`config.mk`:
```
export PLATFORM = ihp-sg13g2
export DESIGN_NAME = alkmdseq_flat
export DESIGN_NICKNAME = d
export VERILOG_FILES = /design/src/rtl/alkmdseq_pkg.sv /design/src/rtl/alkmdseq_if.sv /design/src/rtl/alkmdseq_cnt.sv /design/src/rtl/alkmdseq.sv /design/src/flat_wrapper.sv
export SDC_FILE = /design/constraint.sdc
export NUM_CORES = 1
export LEC_CHECK = 0
export BUFFER_PORTS_ARGS = -buffer_cell sg13g2_buf_2
export CAP_MARGIN = 20
export CORE_AREA = 20 20 83 86
export CTS_CLUSTER_SIZE = 7
export DETAILED_ROUTE_END_ITERATION = 12
export DIE_AREA = 0 0 103 106
export PLACE_DENSITY = 0.57
export SLEW_MARGIN = 10
export SYNTH_ARGS = -nofsm -noshare
export SYNTH_HDL_FRONTEND = slang
export SYNTH_SLANG_ARGS = --single-unit
```
`constraint.sdc`:
```
create_clock -name qdclk_l -period 0.95 [get_ports qdclk_l]
set_clock_uncertainty 0.1 [all_clocks]
set_input_delay 0.1425 -clock qdclk_l [delete_from_list [all_inputs] [get_ports qdclk_l]]
set_output_delay 0.1425 -clock qdclk_l [all_outputs]
set_load 0.02 [all_outputs]
```
`src/rtl/alkmdseq_pkg.sv`:
```
// rtl/alkmdseq_pkg.sv - shared types and constants for the ALK multiply/divide step sequencer
package alk_pkg;

    // Iterations per MUL/DIV operation unless the instance overrides it
    localparam int STEPS_DEF = 32;

    typedef enum logic [2:0] {
        ST_IDLE  = 3'd0,
        ST_MUL   = 3'd1,
        ST_DIV   = 3'd2,
        ST_FIXUP = 3'd3,
        ST_DONE  = 3'd4
    } state_t;

    // ALU operation select issued each step
    localparam logic [1:0] ALU_PASS = 2'b00;
    localparam logic [1:0] ALU_ADD  = 2'b01;
    localparam logic [1:0] ALU_SUB  = 2'b10;

endpackage

```
`src/rtl/alkmdseq_if.sv`:
```
// rtl/alkmdseq_if.sv - microcode/ALU handshake bundle between the sequencer and its neighbours
//
// master : microsequencer/ALU side (drives requests, MQ LSB and ALKC flag)
// slave  : the step sequencer (drives ALU op select, strobes and status)
interface alkmdseq_if;
    logic start_mul_h;
    logic start_div_h;
    logic divz_h;
    logic abort_h;
    logic mq_lsb_h;
    logic alkc_flag_h;

    logic alpctl_mul_l;
    logic alu_add_h;
    logic alu_sub_h;
    logic q_bit_h;
    logic step_h;
    logic busy_h;
    logic stall_l;
    logic done_h;
    logic ovf_h;
    logic err_h;

    modport master (
        output start_mul_h, start_div_h, divz_h, abort_h, mq_lsb_h, alkc_flag_h,
        input  alpctl_mul_l, alu_add_h, alu_sub_h, q_bit_h, step_h,
               busy_h, stall_l, done_h, ovf_h, err_h
    );

    modport slave (
        input  start_mul_h, start_div_h, divz_h, abort_h, mq_lsb_h, alkc_flag_h,
        output alpctl_mul_l, alu_add_h, alu_sub_h, q_bit_h, step_h,
               busy_h, stall_l, done_h, ovf_h, err_h
    );
endinterface

```
`src/rtl/alkmdseq_cnt.sv`:
```
// rtl/alkmdseq_cnt.sv - loadable CW-bit step down-counter with zero flag
//
// clk        : clock
// rst        : asynchronous reset, active high (count -> 0)
// clr_i      : synchronous clear (abort), highest priority
// load_i     : load load_val_i
// dec_i      : decrement; holds at zero, never wraps
// load_val_i : value loaded on load_i
// cnt_o      : current count
// zero_o     : count == 0
module alkmdcnt #(
    parameter int CW = 6
) (
    input  logic          clk,
    input  logic          rst,
    input  logic          clr_i,
    input  logic          load_i,
    input  logic          dec_i,
    input  logic [CW-1:0] load_val_i,
    output logic [CW-1:0] cnt_o,
    output logic          zero_o
);

    logic [CW-1:0] cnt_q;
    logic [CW-1:0] cnt_d;

    always_comb begin
        cnt_d = cnt_q;
        if (clr_i) begin
            cnt_d = '0;
        end else if (load_i) begin
            cnt_d = load_val_i;
        end else if (dec_i && (cnt_q != '0)) begin
            cnt_d = cnt_q - 1'b1;
        end
    end

    always_ff @(posedge clk or posedge rst) begin
        if (rst) begin
            cnt_q <= '0;
        end else begin
            cnt_q <= cnt_d;
        end
    end

    assign cnt_o  = cnt_q;
    assign zero_o = (cnt_q == '0);

endmodule

```
`src/rtl/alkmdseq.sv`:
```
// rtl/alkmdseq.sv - ALK multiply/divide step sequencer feeding the ALKC carry flag
//
// qdclk_l : clock, all state updates on its rising edge
// reset_h : asynchronous reset, active high
// bus     : alkmdseq_if.slave
//   in : start_mul_h, start_div_h, divz_h, abort_h, mq_lsb_h, alkc_flag_h
//   out: alpctl_mul_l, alu_add_h, alu_sub_h, q_bit_h, step_h,
//        busy_h, stall_l, done_h, ovf_h, err_h
//
// The ALU op must react to alkc_flag_h within the same cycle (the flag
// reflects the step issued one cycle earlier), so the op select and quotient
// bit are decoded from the registered state plus the live flag/MQ LSB.
module alkmdseq
    import alk_pkg::*;
#(
    parameter int STEPS = STEPS_DEF,
    parameter int CW    = 6
) (
    input  logic        qdclk_l,
    input  logic        reset_h,
    alkmdseq_if.slave   bus
);

    state_t        state_q;
    logic          last_sub_q;   // op issued by the previous DIV step was SUB
    logic          first_q;      // current DIV cycle is the first step
    logic          ovf_q;        // DONE was reached through divide-by-zero
    logic          err_q;        // both starts seen in IDLE last cycle

    logic [CW-1:0] cnt;
    logic          cnt_zero;
    logic          cnt_load;
    logic          cnt_dec;

    logic          neg;
    logic [1:0]    alu_op;
    logic          req_mul;
    logic          req_div;
    logic          req_divz;

    // Requests are only meaningful in IDLE; both at once is an error, not a start
    assign req_mul  = (state_q == ST_IDLE) && bus.start_mul_h && !bus.start_div_h;
    assign req_div  = (state_q == ST_IDLE) && bus.start_div_h && !bus.start_mul_h && !bus.divz_h;
    assign req_divz = (state_q == ST_IDLE) && bus.start_div_h && !bus.start_mul_h &&  bus.divz_h;

    // Partial remainder sign: a borrow after SUB, or no carry after ADD, means negative
    assign neg = last_sub_q ? bus.alkc_flag_h : ~bus.alkc_flag_h;

    always_comb begin
        alu_op = ALU_PASS;
        case (state_q)
            ST_MUL:   if (bus.mq_lsb_h) alu_op = ALU_ADD;
            ST_DIV:   alu_op = (first_q || !neg) ? ALU_SUB : ALU_ADD;
            ST_FIXUP: if (neg) alu_op = ALU_ADD;
            default:  alu_op = ALU_PASS;
        endcase
    end

    assign cnt_load = !bus.abort_h && (req_mul || req_div);
    assign cnt_dec  = !bus.abort_h && ((state_q == ST_MUL) || (state_q == ST_DIV)) && !cnt_zero;

    alkmdcnt #(
        .CW (CW)
    ) u_cnt (
        .clk        (qdclk_l),
        .rst        (reset_h),
        .clr_i      (bus.abort_h),
        .load_i     (cnt_load),
        .dec_i      (cnt_dec),
        .load_val_i (CW'(STEPS - 1)),
        .cnt_o      (cnt),
        .zero_o     (cnt_zero)
    );

    always_ff @(posedge qdclk_l or posedge reset_h) begin
        if (reset_h) begin
            state_q    <= ST_IDLE;
            last_sub_q <= 1'b0;
            first_q    <= 1'b0;
            ovf_q      <= 1'b0;
            err_q      <= 1'b0;
        end else if (bus.abort_h) begin
            state_q    <= ST_IDLE;
            last_sub_q <= 1'b0;
            first_q    <= 1'b0;
            ovf_q      <= 1'b0;
            err_q      <= 1'b0;
        end else begin
            err_q <= 1'b0;
            case (state_q)
                ST_IDLE: begin
                    err_q <= bus.start_mul_h && bus.start_div_h;
                    if (req_mul) begin
                        state_q <= ST_MUL;
                    end else if (req_div) begin
                        state_q <= ST_DIV;
                        first_q <= 1'b1;
                    end else if (req_divz) begin
                        state_q <= ST_DONE;
                        ovf_q   <= 1'b1;
                    end
                end
                ST_MUL: begin
                    if (cnt_zero) state_q <= ST_DONE;
                end
                ST_DIV: begin
                    first_q    <= 1'b0;
                    last_sub_q <= (alu_op == ALU_SUB);
                    if (cnt_zero) state_q <= ST_FIXUP;
                end
                ST_FIXUP: begin
                    state_q <= ST_DONE;
                end
                ST_DONE: begin
                    state_q <= ST_IDLE;
                    ovf_q   <= 1'b0;
                end
                default: begin
                    state_q <= ST_IDLE;
                end
            endcase
        end
    end

    assign bus.alu_add_h    = (alu_op == ALU_ADD);
    assign bus.alu_sub_h    = (alu_op == ALU_SUB);
    assign bus.alpctl_mul_l = !((state_q == ST_MUL) || (state_q == ST_DIV));
    assign bus.step_h       = (state_q == ST_MUL) || (state_q == ST_DIV);
    // Quotient bit belongs to the step issued in the previous cycle
    assign bus.q_bit_h      = ((state_q == ST_DIV) && !first_q) || (state_q == ST_FIXUP) ? ~neg : 1'b0;
    assign bus.busy_h       = (state_q == ST_MUL) || (state_q == ST_DIV) || (state_q == ST_FIXUP);
    assign bus.stall_l      = !bus.busy_h;
    assign bus.done_h       = (state_q == ST_DONE);
    assign bus.ovf_h        = (state_q == ST_DONE) && ovf_q;
    assign bus.err_h        = err_q;

    always @(posedge qdclk_l) begin
        if (!reset_h) begin
            assert (!(bus.alu_add_h && bus.alu_sub_h))
                else $error("alkmdseq: alu_add_h and alu_sub_h both high");
        end
    end

endmodule

```
`src/flat_wrapper.sv`:
```
// flat-port wrapper written by rule: the top's interface ports become plain ports
module alkmdseq_flat import alk_pkg::*;
#(
    parameter int STEPS = STEPS_DEF,
    parameter int CW    = 6
)
  (qdclk_l, reset_h, bus_start_mul_h, bus_start_div_h, bus_divz_h, bus_abort_h, bus_mq_lsb_h, bus_alkc_flag_h, bus_alpctl_mul_l, bus_alu_add_h, bus_alu_sub_h, bus_q_bit_h, bus_step_h, bus_busy_h, bus_stall_l, bus_done_h, bus_ovf_h, bus_err_h);
  alkmdseq_if bus_i ();
  input  logic qdclk_l;
  input  logic reset_h;
  input wire logic [$bits(bus_i.start_mul_h)-1:0] bus_start_mul_h;
  input wire logic [$bits(bus_i.start_div_h)-1:0] bus_start_div_h;
  input wire logic [$bits(bus_i.divz_h)-1:0] bus_divz_h;
  input wire logic [$bits(bus_i.abort_h)-1:0] bus_abort_h;
  input wire logic [$bits(bus_i.mq_lsb_h)-1:0] bus_mq_lsb_h;
  input wire logic [$bits(bus_i.alkc_flag_h)-1:0] bus_alkc_flag_h;
  output wire logic [$bits(bus_i.alpctl_mul_l)-1:0] bus_alpctl_mul_l;
  output wire logic [$bits(bus_i.alu_add_h)-1:0] bus_alu_add_h;
  output wire logic [$bits(bus_i.alu_sub_h)-1:0] bus_alu_sub_h;
  output wire logic [$bits(bus_i.q_bit_h)-1:0] bus_q_bit_h;
  output wire logic [$bits(bus_i.step_h)-1:0] bus_step_h;
  output wire logic [$bits(bus_i.busy_h)-1:0] bus_busy_h;
  output wire logic [$bits(bus_i.stall_l)-1:0] bus_stall_l;
  output wire logic [$bits(bus_i.done_h)-1:0] bus_done_h;
  output wire logic [$bits(bus_i.ovf_h)-1:0] bus_ovf_h;
  output wire logic [$bits(bus_i.err_h)-1:0] bus_err_h;
  assign bus_i.start_mul_h = bus_start_mul_h;
  assign bus_i.start_div_h = bus_start_div_h;
  assign bus_i.divz_h = bus_divz_h;
  assign bus_i.abort_h = bus_abort_h;
  assign bus_i.mq_lsb_h = bus_mq_lsb_h;
  assign bus_i.alkc_flag_h = bus_alkc_flag_h;
  assign bus_alpctl_mul_l = bus_i.alpctl_mul_l;
  assign bus_alu_add_h = bus_i.alu_add_h;
  assign bus_alu_sub_h = bus_i.alu_sub_h;
  assign bus_q_bit_h = bus_i.q_bit_h;
  assign bus_step_h = bus_i.step_h;
  assign bus_busy_h = bus_i.busy_h;
  assign bus_stall_l = bus_i.stall_l;
  assign bus_done_h = bus_i.done_h;
  assign bus_ovf_h = bus_i.ovf_h;
  assign bus_err_h = bus_i.err_h;
  alkmdseq #(.STEPS(STEPS), .CW(CW)) u_core (.qdclk_l(qdclk_l), .reset_h(reset_h), .bus(bus_i));
endmodule
```
* Yosys cells after proc, flatten, opt, wreduce, memory -nomap -nowiden
Cells that the tools add are included.
Operators by class: reduce and logical (&&, ||, !) cells 37, $add $sub $neg 1, equal/unequal tests 13, bitwise logic cells 2, muxes and demuxes 29
Operators by type and width (count):
- 3-bit 2-to-1 mux | 6
- 6-bit 2-to-1 mux | 3
- 1-bit 2-to-1 mux | 15
- 1-bit logical AND | 13
- 3-bit by 2-bit inequality test with 1-bit output (second input constant) | 4
- 3-bit one-hot mux with 4 select lines | 1
- 1-bit zero test | 9
- 3-bit nonzero test | 3
- 3-bit by 2-bit == test with 1-bit output (second input constant) | 2
- 6-bit zero test | 1
- 3-bit inequality test (second input constant) | 2
- 2-bit one-hot mux with 3 select lines | 1
- 3-bit AND reduction | 2
- 6-bit nonzero test | 1
- 6-bit by 1-bit subtractor with 6-bit output (second input constant) | 1
- 1-bit logical OR | 5
- 5-bit by 2-bit inequality test with 1-bit output (second input constant) | 1
- 1-bit one-hot mux with 2 select lines | 2
- 4-bit AND reduction | 1
- 3-bit by 1-bit == test with 1-bit output (second input constant) | 1
- 3-bit == test (second input constant) | 1
- 3-bit zero test | 1
- 2-bit by 1-bit == test with 1-bit output (second input constant) | 1
- 2-bit == test (second input constant) | 1
- 3 further kinds | 4
Word-level totals: logic and storage cells 88, input port bits 8, register bits after elaboration 13, output and inout bits 10

* Longest topological paths before layout
Gate-level depths: netlist (run 1).
depth in word-level cells 9, mapped depth 5, gate-level depth less buffers 5

* Hierarchy
Synthesis (run 1) repeated with hierarchy kept, for this count alone.
Second synthesis, totals: cells, all modules 112, area, all modules 1587.5 um^2
By module, submodules not included:
- alkmdseq | cells each 60, area an instance 841.9 um^2, instances 1
- alkmdcnt | cells each 52, area an instance 745.6 um^2, instances 1

* Worst setup path after synthesis (run 1)
OpenSTA, ideal clock, no wires.
path type reg-to-reg, start point register u_core.state_q[1], end point register u_core.u_cnt.cnt_q[1], in the netlist u_core.u_cnt.cnt_o[1], data arrival time 0.820 ns, data required time 0.731 ns, setup slack -0.089 ns, setup time 0.119 ns, stages on the path, launching flop included 6, period minus slack after synthesis 1.039 ns, cells stage by stage dfrbpq_1 -> xnor2_1 -> nor2_2 -> nand2_2 -> and2_2 -> a21o_1
RTL lines:
- from (decl) | line alkmdseq.sv:24 | state_t state_q;
- from (signal assigned) | line alkmdseq.sv:77 | state_q <= ST_IDLE;
- from (signal assigned) | line alkmdseq.sv:83 | state_q <= ST_IDLE;
- from (signal assigned) | line alkmdseq.sv:94 | state_q <= ST_MUL;
- 3-bit by 1-bit == test with 1-bit output / 3-bit by 2-bit == test with 1-bit output (equally long branches)
- 1-bit logical OR (*)
- named net bus_step_h | line flat_wrapper.sv:21 | output wire logic [$bits(bus_i.step_h)-1:0] bus_step_h;
- 1-bit logical AND (*) (2 in a row) | line alkmdseq.sv:60 | assign cnt_dec = !bus.abort_h && ((state_q == ST_MUL) || (state_q == ST_DIV)) && !cnt_zero;
- 1-bit logical AND (*) | line alkmdseq_cnt.sv:33 | end else if (dec_i && (cnt_q != '0)) begin
- 3-bit nonzero test (no source line) (*)
- to (signal assigned) | line alkmdseq_cnt.sv:42 | cnt_q <= cnt_d;
- to (decl) | line alkmdseq_cnt.sv:24 | logic [CW-1:0] cnt_q;
Mark *: on every way through the listed nets, which the timed path passes. The rest lies on a longest branch. A chain may end at the register's enable or synchronous reset.

* Final worst setup path (run 1)
start point register u_core.state_q[0], end point output bus_alpctl_mul_l
Between the ends: cells in the longest elaborated chain, start to end 3
RTL lines:
- 3-bit by 1-bit == test with 1-bit output / 3-bit by 2-bit == test with 1-bit output (equally long branches) | line alkmdseq.sv:127 | assign bus.alpctl_mul_l = !((state_q == ST_MUL) || (state_q == ST_DIV));
- 1-bit logical OR (*) | line alkmdseq.sv:127
- 1-bit zero test (*) | line alkmdseq.sv:127
- to (decl) | line flat_wrapper.sv:17 | output wire logic [$bits(bus_i.alpctl_mul_l)-1:0] bus_alpctl_mul_l;
Every way passes the cells marked *; elsewhere a longest branch is shown, timed or not.

==> qor.yml, run 1 <==
run_status: "complete, but fails checks"
violations: "negative setup slack"
clock_latency_ns: 0.18
seqPwrFrac_pct: 49.4
syn_area_um2: 1435
dr.pass1.iters: 2
p_comb_share_pct: 40.4
initial_core_util_pct: 38.03
p_per_area_nw_per_um2: 846.7
worst_pin_slew_ns: 0.1884
cts_sinks: 13
setup_tns_ns: -1.862
period_share_pct: 115.8
grtUsageTotal_pct: 4.229
max_cap_viol_count: 0
top_layer: "Metal4"
setup_viol: 18
synthesis.nets: 101
syn2layout_area_growth_pct: 51.20
rows: 16
drtAntennaViolNets: 0
dieArea_um2: 10920
die_h_um: 106
switchingPower_w: 0.0004988
cts_buffers: 3
clk_pin_slew_ns: 0.08
hpwlAfterDp_mm: 2.346
totalWireLength_mm: 3.209
rsz0062_at_grt: "yes"
cts.root.buffer_cell: "buf_2"
ys_warn_count: 1
cp_max_fo: 4
io_pins: 18
critical_path_class: "reg2out"
synth_top_cell_area_share_pct: 44.37
drive_gt1_share_pct: 32.72
avgRoutedWirePerCell_um: 19.81
critPathSlowestCell: "dfrbpq_2"
fin_ws_ns: -0.1499
synth.avg_cell_area_um2: 15.43
dp_cells: 140
path_delay_family: "buffers and inverters"
leakage_nw: 113.1
finalHoldViolCount: 0
dpl-instance-area_um2: 1825
total_power_w: 0.001837
fmax_mhz: 909.2
path_cells: "buf_1 -> xnor2_1 -> nor2_2 -> buf_8 -> inv_8 -> buf_16"
drt-metal2-wl_mm: 1.864
ir_drop_v: 0.005998
wl_metal4_um: 5
intPower_w: 0.001338
core-area_um2: 3774
yosysTopAreaCell: "dfrbpq_1"
crit_buf_inv: 4
arrival_ns: 0.86
antenna_found_initial: 0
cts_tree: "built"
grt_pass1_wl_mm: 5.090
htreeDepth: 1
place_congestion: 0.5010
synth.distinct_cells: 27
final_net_count: 171
vias: 840
metal3WireLength_mm: 1.339
drt-initial-drc-count: 19
pwr-share-clk_pct: 10.2
final-max-slew-violation-count: 0
max_stage_delay_ns: 0.22
slew_headroom_pct: 92.49
fin_area_um2: 2170
crit_path_start_kind: "flop"
seq_area_frac_synth_pct: 44.37
end_kind: "primary output"
diodes: 0
clockBufferDepth: 2
synthCells: 93
finalNonFillerCells: 162
post-route-util_pct: 57.50
io_buffers: 17
drc: 0
grt_pass1_vias: 903
viasPerCell: 5.185
period_minus_slack_ns: 1.100
taps: 0
drv_fanout: 0
grt_max_degree: 9
cp_data_required_time_ns: 0.71
ys_ff_latch: 13
synth_area_leaders: "dfrbpq_1 44%, nand3_1 7.0%, nand2b_1 5.1%, a21o_1 3.5%, nand3b_1 3.5%"
hp-class: "in2reg"
switching_share_pct: 27.15
gr-total-overflow: 0
die-width_um: 103
worst paths after layout:
check	from	end	slack (ns)	cells past startpoint
max	u_core.state_q[0]	bus_alpctl_mul_l	-0.15	6
min	bus_abort_h	u_core.ovf_q	0.09	3
max reg2reg	u_core.state_q[0]	u_core.u_cnt.cnt_o[4]	-0.13	7
min reg2reg	u_core.ovf_q	u_core.ovf_q	0.22	2
max in group asynchronous	reset_h	u_core.u_cnt.cnt_o[5]	0.39	3
min in group asynchronous	reset_h	u_core.ovf_q	0.10	2
cell families (layout without fill, tap and decap cells):
kind of cell	count (synthesis)	count (layout)	share of synthesized area [%]
flip-flops	13	13	44.37
XOR/XNOR	3	3	3.034
buffers and inverters	7	76	2.655
multiplexers	1	1	1.391
AO/OA/AOI/OAI	15	15	10.87
AND/OR/NAND/NOR	54	54	37.67
synth_stat cells:
library cell / instances
nor2_1: 6
dfrbpq_1: 13
a21oi_1: 5
a221oi_1: 1
or2_1: 3
and4_1: 1
o21ai_1: 5
and2_2: 1
nand2b_1: 8
xor2_1: 1
nand4_1: 1
mux2_2: 1
nand3_1: 11
nand2_1: 1
nand3b_1: 4
and2_1: 3
xnor2_1: 2
and3_1: 1
inv_1: 7
or4_1: 1
nor2b_1: 2
nor4_2: 1
nor3_2: 1
nor3_1: 3
a21o_1: 4
nand2_2: 2
nor2_2: 4
tightest hold or removal path, stage by stage:
cell	delay (ns)
buf_2	0.08
buf_1	0.09
nor3_1	0.04
timing repair:
item / in CTS / in global routing
hold buffers: 0 / 0
resized for setup: 12 / 15
pin swaps: 16 / 11
setup buffers: 14 / 8
endpoints found under the setup margin: 17 / 21
placed cells by master (no fill, tap or decap), types with 2 or more instances in the layout:
cell and count:
nor3_2 2, a21oi_1 4, buf_2 23, nor2_1 5, nand3_1 11, and2_2 2, o21ai_1 5, nand3b_1 4
a21o_1 4, dfrbpq_1 9, nor2b_1 2, inv_1 6, buf_4 2, buf_1 36, nand2b_1 8, nor2_2 5
buf_8 6, and2_1 2, xnor2_1 2, nor3_1 2, nand2_2 3, dfrbpq_2 4, or2_1 3
sequential cells by signal (all words and copies together) (netlist names):
| register | flops |
|---|---|
| u_core.bus.err_h | 1 |
| u_core.first_q | 1 |
| u_core.last_sub_q | 1 |
| u_core.ovf_q | 1 |
| u_core.state_q | 3 |
| u_core.u_cnt.cnt_o | 6 |
metal layers:
| layer | GRT usage (%) | vias up |
|---|---|---|
| Metal1 | - | 472 |
| Metal2 | 11.13 | 366 |
| Metal3 | 6.485 | 2 |
| Metal4 | 0 | 0 |
| Metal5 | 0 | - |
layout make-up:
class / count / area [µm²]
Clock buffer: 3 / 27.22
Clock inverter: 1 / 5.443
Fill cell: 220 / 1604
Inverter: 7 / 52.62
Multi-Input combinational cell: 73 / 782.0
Sequential cell: 13 / 644.1
Timing Repair Buffer: 65 / 658.6
through the flow:
stage	setup slack [ns]	hold WS, ns
final	-0.1499	0.09334
after global routing	-0.2407	0.08780
after CTS	-0.1493	0.09079
after detailed placement	-0.07409	0.2022
after global placement	-0.05569	0.1974
after floorplan	-0.05141	0.09825
power by group through the flow:
| stage | Combinational, W | Sequential (W) | Clock (W) |
|---|---|---|---|
| final | 0.000743 | 0.000908 | 0.000187 |
| after global routing | 0.000807 | 0.000911 | 0.000215 |
| after CTS | 0.000670 | 0.000906 | 0.000195 |
| after detailed placement | 0.000554 | 0.000930 | 0 |
| after global placement | 0.000549 | 0.000927 | 0 |
| after floorplan | 0.000328 | 0.000928 | 0 |
Power figures use the tool's default switching activity.
==> run 2, diff against run 1 <==
--- a/config.mk
+++ b/config.mk
@@ -12,6 +12,7 @@
 export DETAILED_ROUTE_END_ITERATION = 12
 export DIE_AREA = 0 0 103 106
 export PLACE_DENSITY = 0.57
+export SKIP_CTS_REPAIR_TIMING = 1
 export SLEW_MARGIN = 10
 export SYNTH_ARGS = -nofsm -noshare
 export SYNTH_HDL_FRONTEND = slang
==> run 2 against run 1 <==
The run still ends with negative setup slack unresolved; worst hold slack lost 0.0053 ns; setup slack lost 0.018 ns; maximum frequency shrank 1.6%; flip-flop and latch count is the same; power shrank 4.1%; critical path type unchanged; highest routed layer unchanged.
==> qor.yml, run 2 (synthesis gave the netlist of run 1 again) <==
finalNonFillerCells: 156  # was 162
ir_drop_v: 0.007644  # was 0.005998 V
finalHoldViolCount: 0  # unchanged
clk_pin_slew_ns: 0.08  # about the same
grt_pass1_wl_mm: 4.831  # was 5.090 mm
grt_max_degree: 9  # unchanged
run_status: "complete, but fails checks"  # unchanged
diodes: 0  # unchanged
die-width_um: 103  # unchanged
place_congestion: 0.5010  # unchanged
htreeDepth: 1  # unchanged
gr-total-overflow: 0  # unchanged
slew_headroom_pct: 92.58  # was 92.49%
end_kind: "primary output"  # unchanged
metal3WireLength_mm: 1.306  # was 1.339 mm
path_cells: "buf_8 -> nand2b_1 -> nand3_1 -> a21oi_1 -> buf_2"  # was buf_1 -> xnor2_1 -> nor2_2 -> buf_8 -> inv_8 -> buf_16
cts_sinks: 13  # unchanged
drt-initial-drc-count: 23  # was 19
io_buffers: 17  # unchanged
critical_path_class: "reg2out"  # unchanged
period_minus_slack_ns: 1.118  # was 1.100 ns
crit_path_start_kind: "flop"  # unchanged
num-fill-cells: 231  # was 220
critPathSlowestCell: "dfrbpq_2"  # unchanged
period_share_pct: 117.7  # was 115.8%
hp-class: "in2reg"  # unchanged
drv_fanout: 0  # unchanged
totalWireLength_mm: 3.044  # was 3.209 mm
clock_latency_ns: 0.18  # about the same
die_h_um: 106  # unchanged
violations: "negative setup slack"  # unchanged
rows: 16  # unchanged
fin_ws_ns: -0.1679  # was -0.1499 ns
fmax_mhz: 894.5  # was 909.2 MHz
io_pins: 18  # unchanged
multi_input_area_um2: 778.4  # was 782.0 µm²
cp_max_fo: 5  # was 4
core-area_um2: 3774  # unchanged
setup_viol: 17  # was 18
rsz0062_at_grt: "yes"  # unchanged
max_stage_delay_ns: 0.24  # was 0.22 ns
drive_gt1_share_pct: 30.13  # was 32.72%
hpwlAfterDp_mm: 2.346  # unchanged
vias: 826  # was 840
final_cell_mix: "35 x buf_1, 20 x buf_2, 11 x nand3_1"  # was 36 x buf_1, 23 x buf_2, 11 x nand3_1
antenna_found_initial: 0  # unchanged
worst_pin_slew_ns: 0.1860  # was 0.1884 ns
cts.root.buffer_cell: "buf_2"  # unchanged
post-route-util_pct: 54.37  # was 57.50%
final-max-slew-violation-count: 0  # unchanged
leakage_nw: 117.3  # was 113.1 nW
wl_metal4_um: 38  # was 5 µm
avgRoutedWirePerCell_um: 19.51  # was 19.81 µm
max_cap_viol_count: 0  # unchanged
dr.pass1.iters: 4  # was 2
viasPerCell: 5.295  # was 5.185
final_net_count: 165  # was 171
clockBufferDepth: 2  # unchanged
syn2layout_area_growth_pct: 42.98  # was 51.20%
drc: 0  # unchanged
drtAntennaViolNets: 0  # unchanged
seq_area_um2: 644.1  # unchanged
drt-metal2-wl_mm: 1.699  # was 1.864 mm
path_delay_family: "flip-flops"  # was buffers and inverters
layout_commonest_cell: "buf_1"  # unchanged
arrival_ns: 0.88  # was 0.86 ns
dp_cells: 140  # unchanged
cts_buffers: 3  # unchanged
cts_tree: "built"  # unchanged
taps: 0  # unchanged
largest_reg_flops: 6  # unchanged
cp_data_required_time_ns: 0.71  # about the same
p_per_area_nw_per_um2: 858.2  # was 846.7 nW/µm²
dieArea_um2: 10920  # unchanged
grtUsageTotal_pct: 4.017  # was 4.229%
crit_buf_inv: 2  # was 4
initial_core_util_pct: 38.03  # unchanged
grt_pass1_vias: 854  # was 903
-- run 2: routing by layer --
layer	global-route usage (%)	up-vias	part of all wire (%)
Metal2	10.34	360	56
Metal5	0	-	0
Metal3	6.320	4	43
Metal4	0	0	1.2
Metal1	-	462	-
-- run 2: worst min-delay path: stages --
cell and delay, ns:
buf_2 0.08, buf_1 0.09, nor3_1 0.04
-- run 2: worst paths after layout --
path,cells past startpoint,startpoint,slack [ns],endpoint
setup / recovery,5,u_core.state_q[0],-0.17,bus_alu_add_h
hold / removal,3,bus_abort_h,0.09,u_core.ovf_q
setup reg to reg,7,u_core.state_q[0],-0.09,u_core.u_cnt.cnt_o[5]
hold reg to reg,2,u_core.ovf_q,0.22,u_core.ovf_q
max in group asynchronous,3,reset_h,0.40,u_core.u_cnt.cnt_o[5]
min in group asynchronous,2,reset_h,0.10,u_core.bus.err_h
-- run 2: final cells by class --
cell class              instances  share of cell area (%)
clock inverters                 1                  0.2653
multi-input cells              73                   37.93
repair buffers                 59                   27.06
clock buffers                   3                   1.326
flip-flops and latches         13                   31.39
inverters                       7                   2.034
-- run 2: where the power goes --
group	switching, W	internal [W]
Combinational	0.000295	0.000361
Clock	0.000123	0.0000670
Sequential	0.0000553	0.000859
Total	0.000473	0.00129
-- run 2: per-stage QoR --
stage / hold WS (ns) / cell area, µm² / total power, W / setup WS, ns / setup TNS (ns)
after global placement: 0.1974 / 1825 / 0.001476 / -0.05569 / -0.2105
final: 0.08803 / 2052 / 0.001761 / -0.1679 / -1.437
after floorplan: 0.09825 / 1439 / 0.001255 / -0.05141 / -0.2058
after global routing: 0.09068 / 2052 / 0.001855 / -0.2401 / -2.768
after detailed placement: 0.2022 / 1825 / 0.001484 / -0.07409 / -0.3779
after CTS: 0.09089 / 1858 / 0.001663 / -0.1994 / -1.825
==> run 3, diff against run 2 <==
--- a/config.mk
+++ b/config.mk
@@ -11,7 +11,9 @@
 export CTS_CLUSTER_SIZE = 7
 export DETAILED_ROUTE_END_ITERATION = 12
 export DIE_AREA = 0 0 103 106
+export HOLD_SLACK_MARGIN = 0.12
 export PLACE_DENSITY = 0.57
+export SETUP_SLACK_MARGIN = 0.3
 export SKIP_CTS_REPAIR_TIMING = 1
 export SLEW_MARGIN = 10
 export SYNTH_ARGS = -nofsm -noshare
==> run 3 against run 2 <==
Routed wire length is 6.6% higher; critical path type unchanged; largest power group unchanged; the run still ends with negative setup slack unresolved; via count rose by 6.4%; count of clock-buffer cells in the layout did not move; highest routed layer unchanged; critical endpoint is now bus_ovf_h; setup slack worse by 0.0033 ns.
==> qor.yml, run 3 (synthesis gave the netlist of run 1 again) <==
io_pins: 18  # unchanged
switchingPower_w: 0.0004847  # was 0.0004735 W
ir_drop_v: 0.004856  # was 0.007644 V
taps: 0  # unchanged
rr_startpoint: "u_core.state_q[1]"  # was u_core.state_q[0]
intPower_w: 0.001308  # was 0.001288 W
dp_cells: 143  # was 140
cts_sinks: 13  # unchanged
pwr-share-clk_pct: 10.4  # was 10.8%
r2r_slack_ns: -0.12  # was -0.09 ns
hp-class: "in2reg"  # unchanged
num-fill-cells: 231  # unchanged
arrival_ns: 0.88  # about the same
clock_latency_ns: 0.18  # about the same
violations: "negative setup slack"  # unchanged
setup_tns_ns: -2.201  # was -1.437 ns
clk_pin_slew_ns: 0.08  # about the same
initial_core_util_pct: 38.03  # unchanged
grt_max_degree: 9  # unchanged
leakage_nw: 111.1  # was 117.3 nW
diodes: 0  # unchanged
layout_commonest_cell: "buf_1"  # unchanged
hold_depth: 2  # was 3
worst_pin_slew_ns: 0.1648  # was 0.1860 ns
crit_path_start_kind: "flop"  # unchanged
antenna_found_initial: 0  # unchanged
rows: 16  # unchanged
period_minus_slack_ns: 1.121  # was 1.118 ns
min_to: "u_core.bus.err_h"  # was u_core.ovf_q
avgRoutedWirePerCell_um: 19.91  # was 19.51 µm
final_cell_mix: "41 x buf_1, 16 x buf_2, 11 x nand3_1"  # was 35 x buf_1, 20 x buf_2, 11 x nand3_1
end_kind: "primary output"  # unchanged
seqPwrFrac_pct: 51.0  # was 51.9%
r2r_end: "u_core.ovf_q"  # was u_core.u_cnt.cnt_o[5]
dieArea_um2: 10920  # unchanged
hold_ws_ns: 0.03631  # was 0.08803 ns
switching_share_pct: 27.04  # was 26.89%
dr.pass1.iters: 4  # unchanged
place_ws_ns: -0.06151  # was -0.07409 ns
totalWireLength_mm: 3.245  # was 3.044 mm
die_h_um: 106  # unchanged
clockBufferDepth: 2  # unchanged
p_per_area_nw_per_um2: 820.6  # was 858.2 nW/µm²
drv_fanout: 0  # unchanged
r2r_cells: 5  # was 7
final-max-slew-violation-count: 0  # unchanged
rsz0062_at_grt: "yes"  # unchanged
fmax_mhz: 891.9  # was 894.5 MHz
core-area_um2: 3774  # unchanged
cp_max_fo: 6  # was 5
gr-total-overflow: 0  # unchanged
finalHoldViolCount: 0  # unchanged
finalNonFillerCells: 163  # was 156
htreeDepth: 1  # unchanged
syn2layout_area_growth_pct: 52.21  # was 42.98%
cp_data_required_time_ns: 0.71  # about the same
largest_reg_flops: 6  # unchanged
cts_buffers: 3  # unchanged
cts_tree: "built"  # unchanged
final_net_count: 172  # was 165
drt-initial-drc-count: 32  # was 23
hpwlAfterDp_mm: 2.332  # was 2.346 mm
place_congestion: 0.5189  # was 0.5010
drtAntennaViolNets: 0  # unchanged
fin_ws_ns: -0.1712  # was -0.1679 ns
grtUsageTotal_pct: 4.017  # unchanged
die-width_um: 103  # unchanged
vias: 879  # was 826
io_buffers: 17  # unchanged
grt_pass1_vias: 806  # was 854
dpl-instance-area_um2: 1865  # was 1825 µm²
period_share_pct: 118.0  # was 117.7%
max_cap_viol_count: 0  # unchanged
fin_area_um2: 2185  # was 2052 µm²
run_status: "complete, but fails checks"  # unchanged
critical_path_class: "reg2out"  # unchanged
worstHoldStart: "bus_start_mul_h"  # was bus_abort_h
p_comb_share_pct: 38.6  # was 37.3%
grt_pass1_wl_mm: 4.802  # was 4.831 mm
drc: 0  # unchanged
viasPerCell: 5.393  # was 5.295
setup_viol: 20  # was 17
slew_headroom_pct: 93.43  # was 92.58%
drive_gt1_share_pct: 31.90  # was 30.13%
cts.root.buffer_cell: "buf_2"  # unchanged
run 3: cell count changes in the layout (fill, tap and decap cells not counted), moves of 2 or more:
cell / before / now
and2_2: 2 / 4
buf_2: 20 / 16
buf_1: 35 / 41
buf_8: 5 / 10
and2_1: 2 / 0
run 3: worst max-delay path by stage:
stage	cells after the start	slack, ns	startpoint	to
4_1_cts	5	-0.22	u_core.state_q[1]	bus_alu_sub_h
2_1_floorplan	5	-0.05	u_core.state_q[0]	u_core.u_cnt.cnt_o[1]
5_1_grt	5	-0.24	u_core.state_q[1]	bus_alpctl_mul_l
6_report	4	-0.17	u_core.state_q[1]	bus_ovf_h
3_3_place_gp	6	-0.04	bus_start_div_h	u_core.u_cnt.cnt_o[2]
3_5_place_dp	6	-0.06	bus_start_mul_h	u_core.u_cnt.cnt_o[2]
run 3: layer usage:
metal	vias up	GRT usage (%)	wire length (µm)
Metal1	473	-	-
Metal2	388	10.71	1746
Metal3	18	5.958	1346
Metal4	0	0.1379	152
Metal5	-	0	0
run 3: area by class of cell:
class / instances / area (µm²) / area share (%)
clock buffer: 3 / 27.22 / 1.246
clock inverter: 1 / 5.443 / 0.2492
inverter: 7 / 41.73 / 1.910
multi-input combinational: 73 / 783.8 / 35.88
sequential: 13 / 645.9 / 29.57
timing repair buffer: 66 / 680.4 / 31.15
run 3: critical path, stage by stage (launching register included):
cell	delay, ns
dfrbpq_2	0.24
nor2_2	0.11
and2_2	0.15
and2_2	0.11
buf_8	0.08
run 3: power by group through the flow:
stage               sequential [W]  combinational (W)  clock [W]
finish                    0.000914           0.000693   0.000186
global placement          0.000931           0.000558          0
CTS                       0.000912           0.000565   0.000190
floorplan                 0.000931           0.000331          0
detailed placement        0.000929           0.000563          0
global route              0.000920           0.000751   0.000214
run 3: stage by stage:
stage / total power, W / utilization (%)
3_3_place_gp: 0.001489 / 49.42
3_5_place_dp: 0.001492 / 49.42
4_1_cts: 0.001668 / 50.29
2_1_floorplan: 0.001262 / -
6_report: 0.001793 / 57.88
5_1_grt: 0.001884 / 57.88
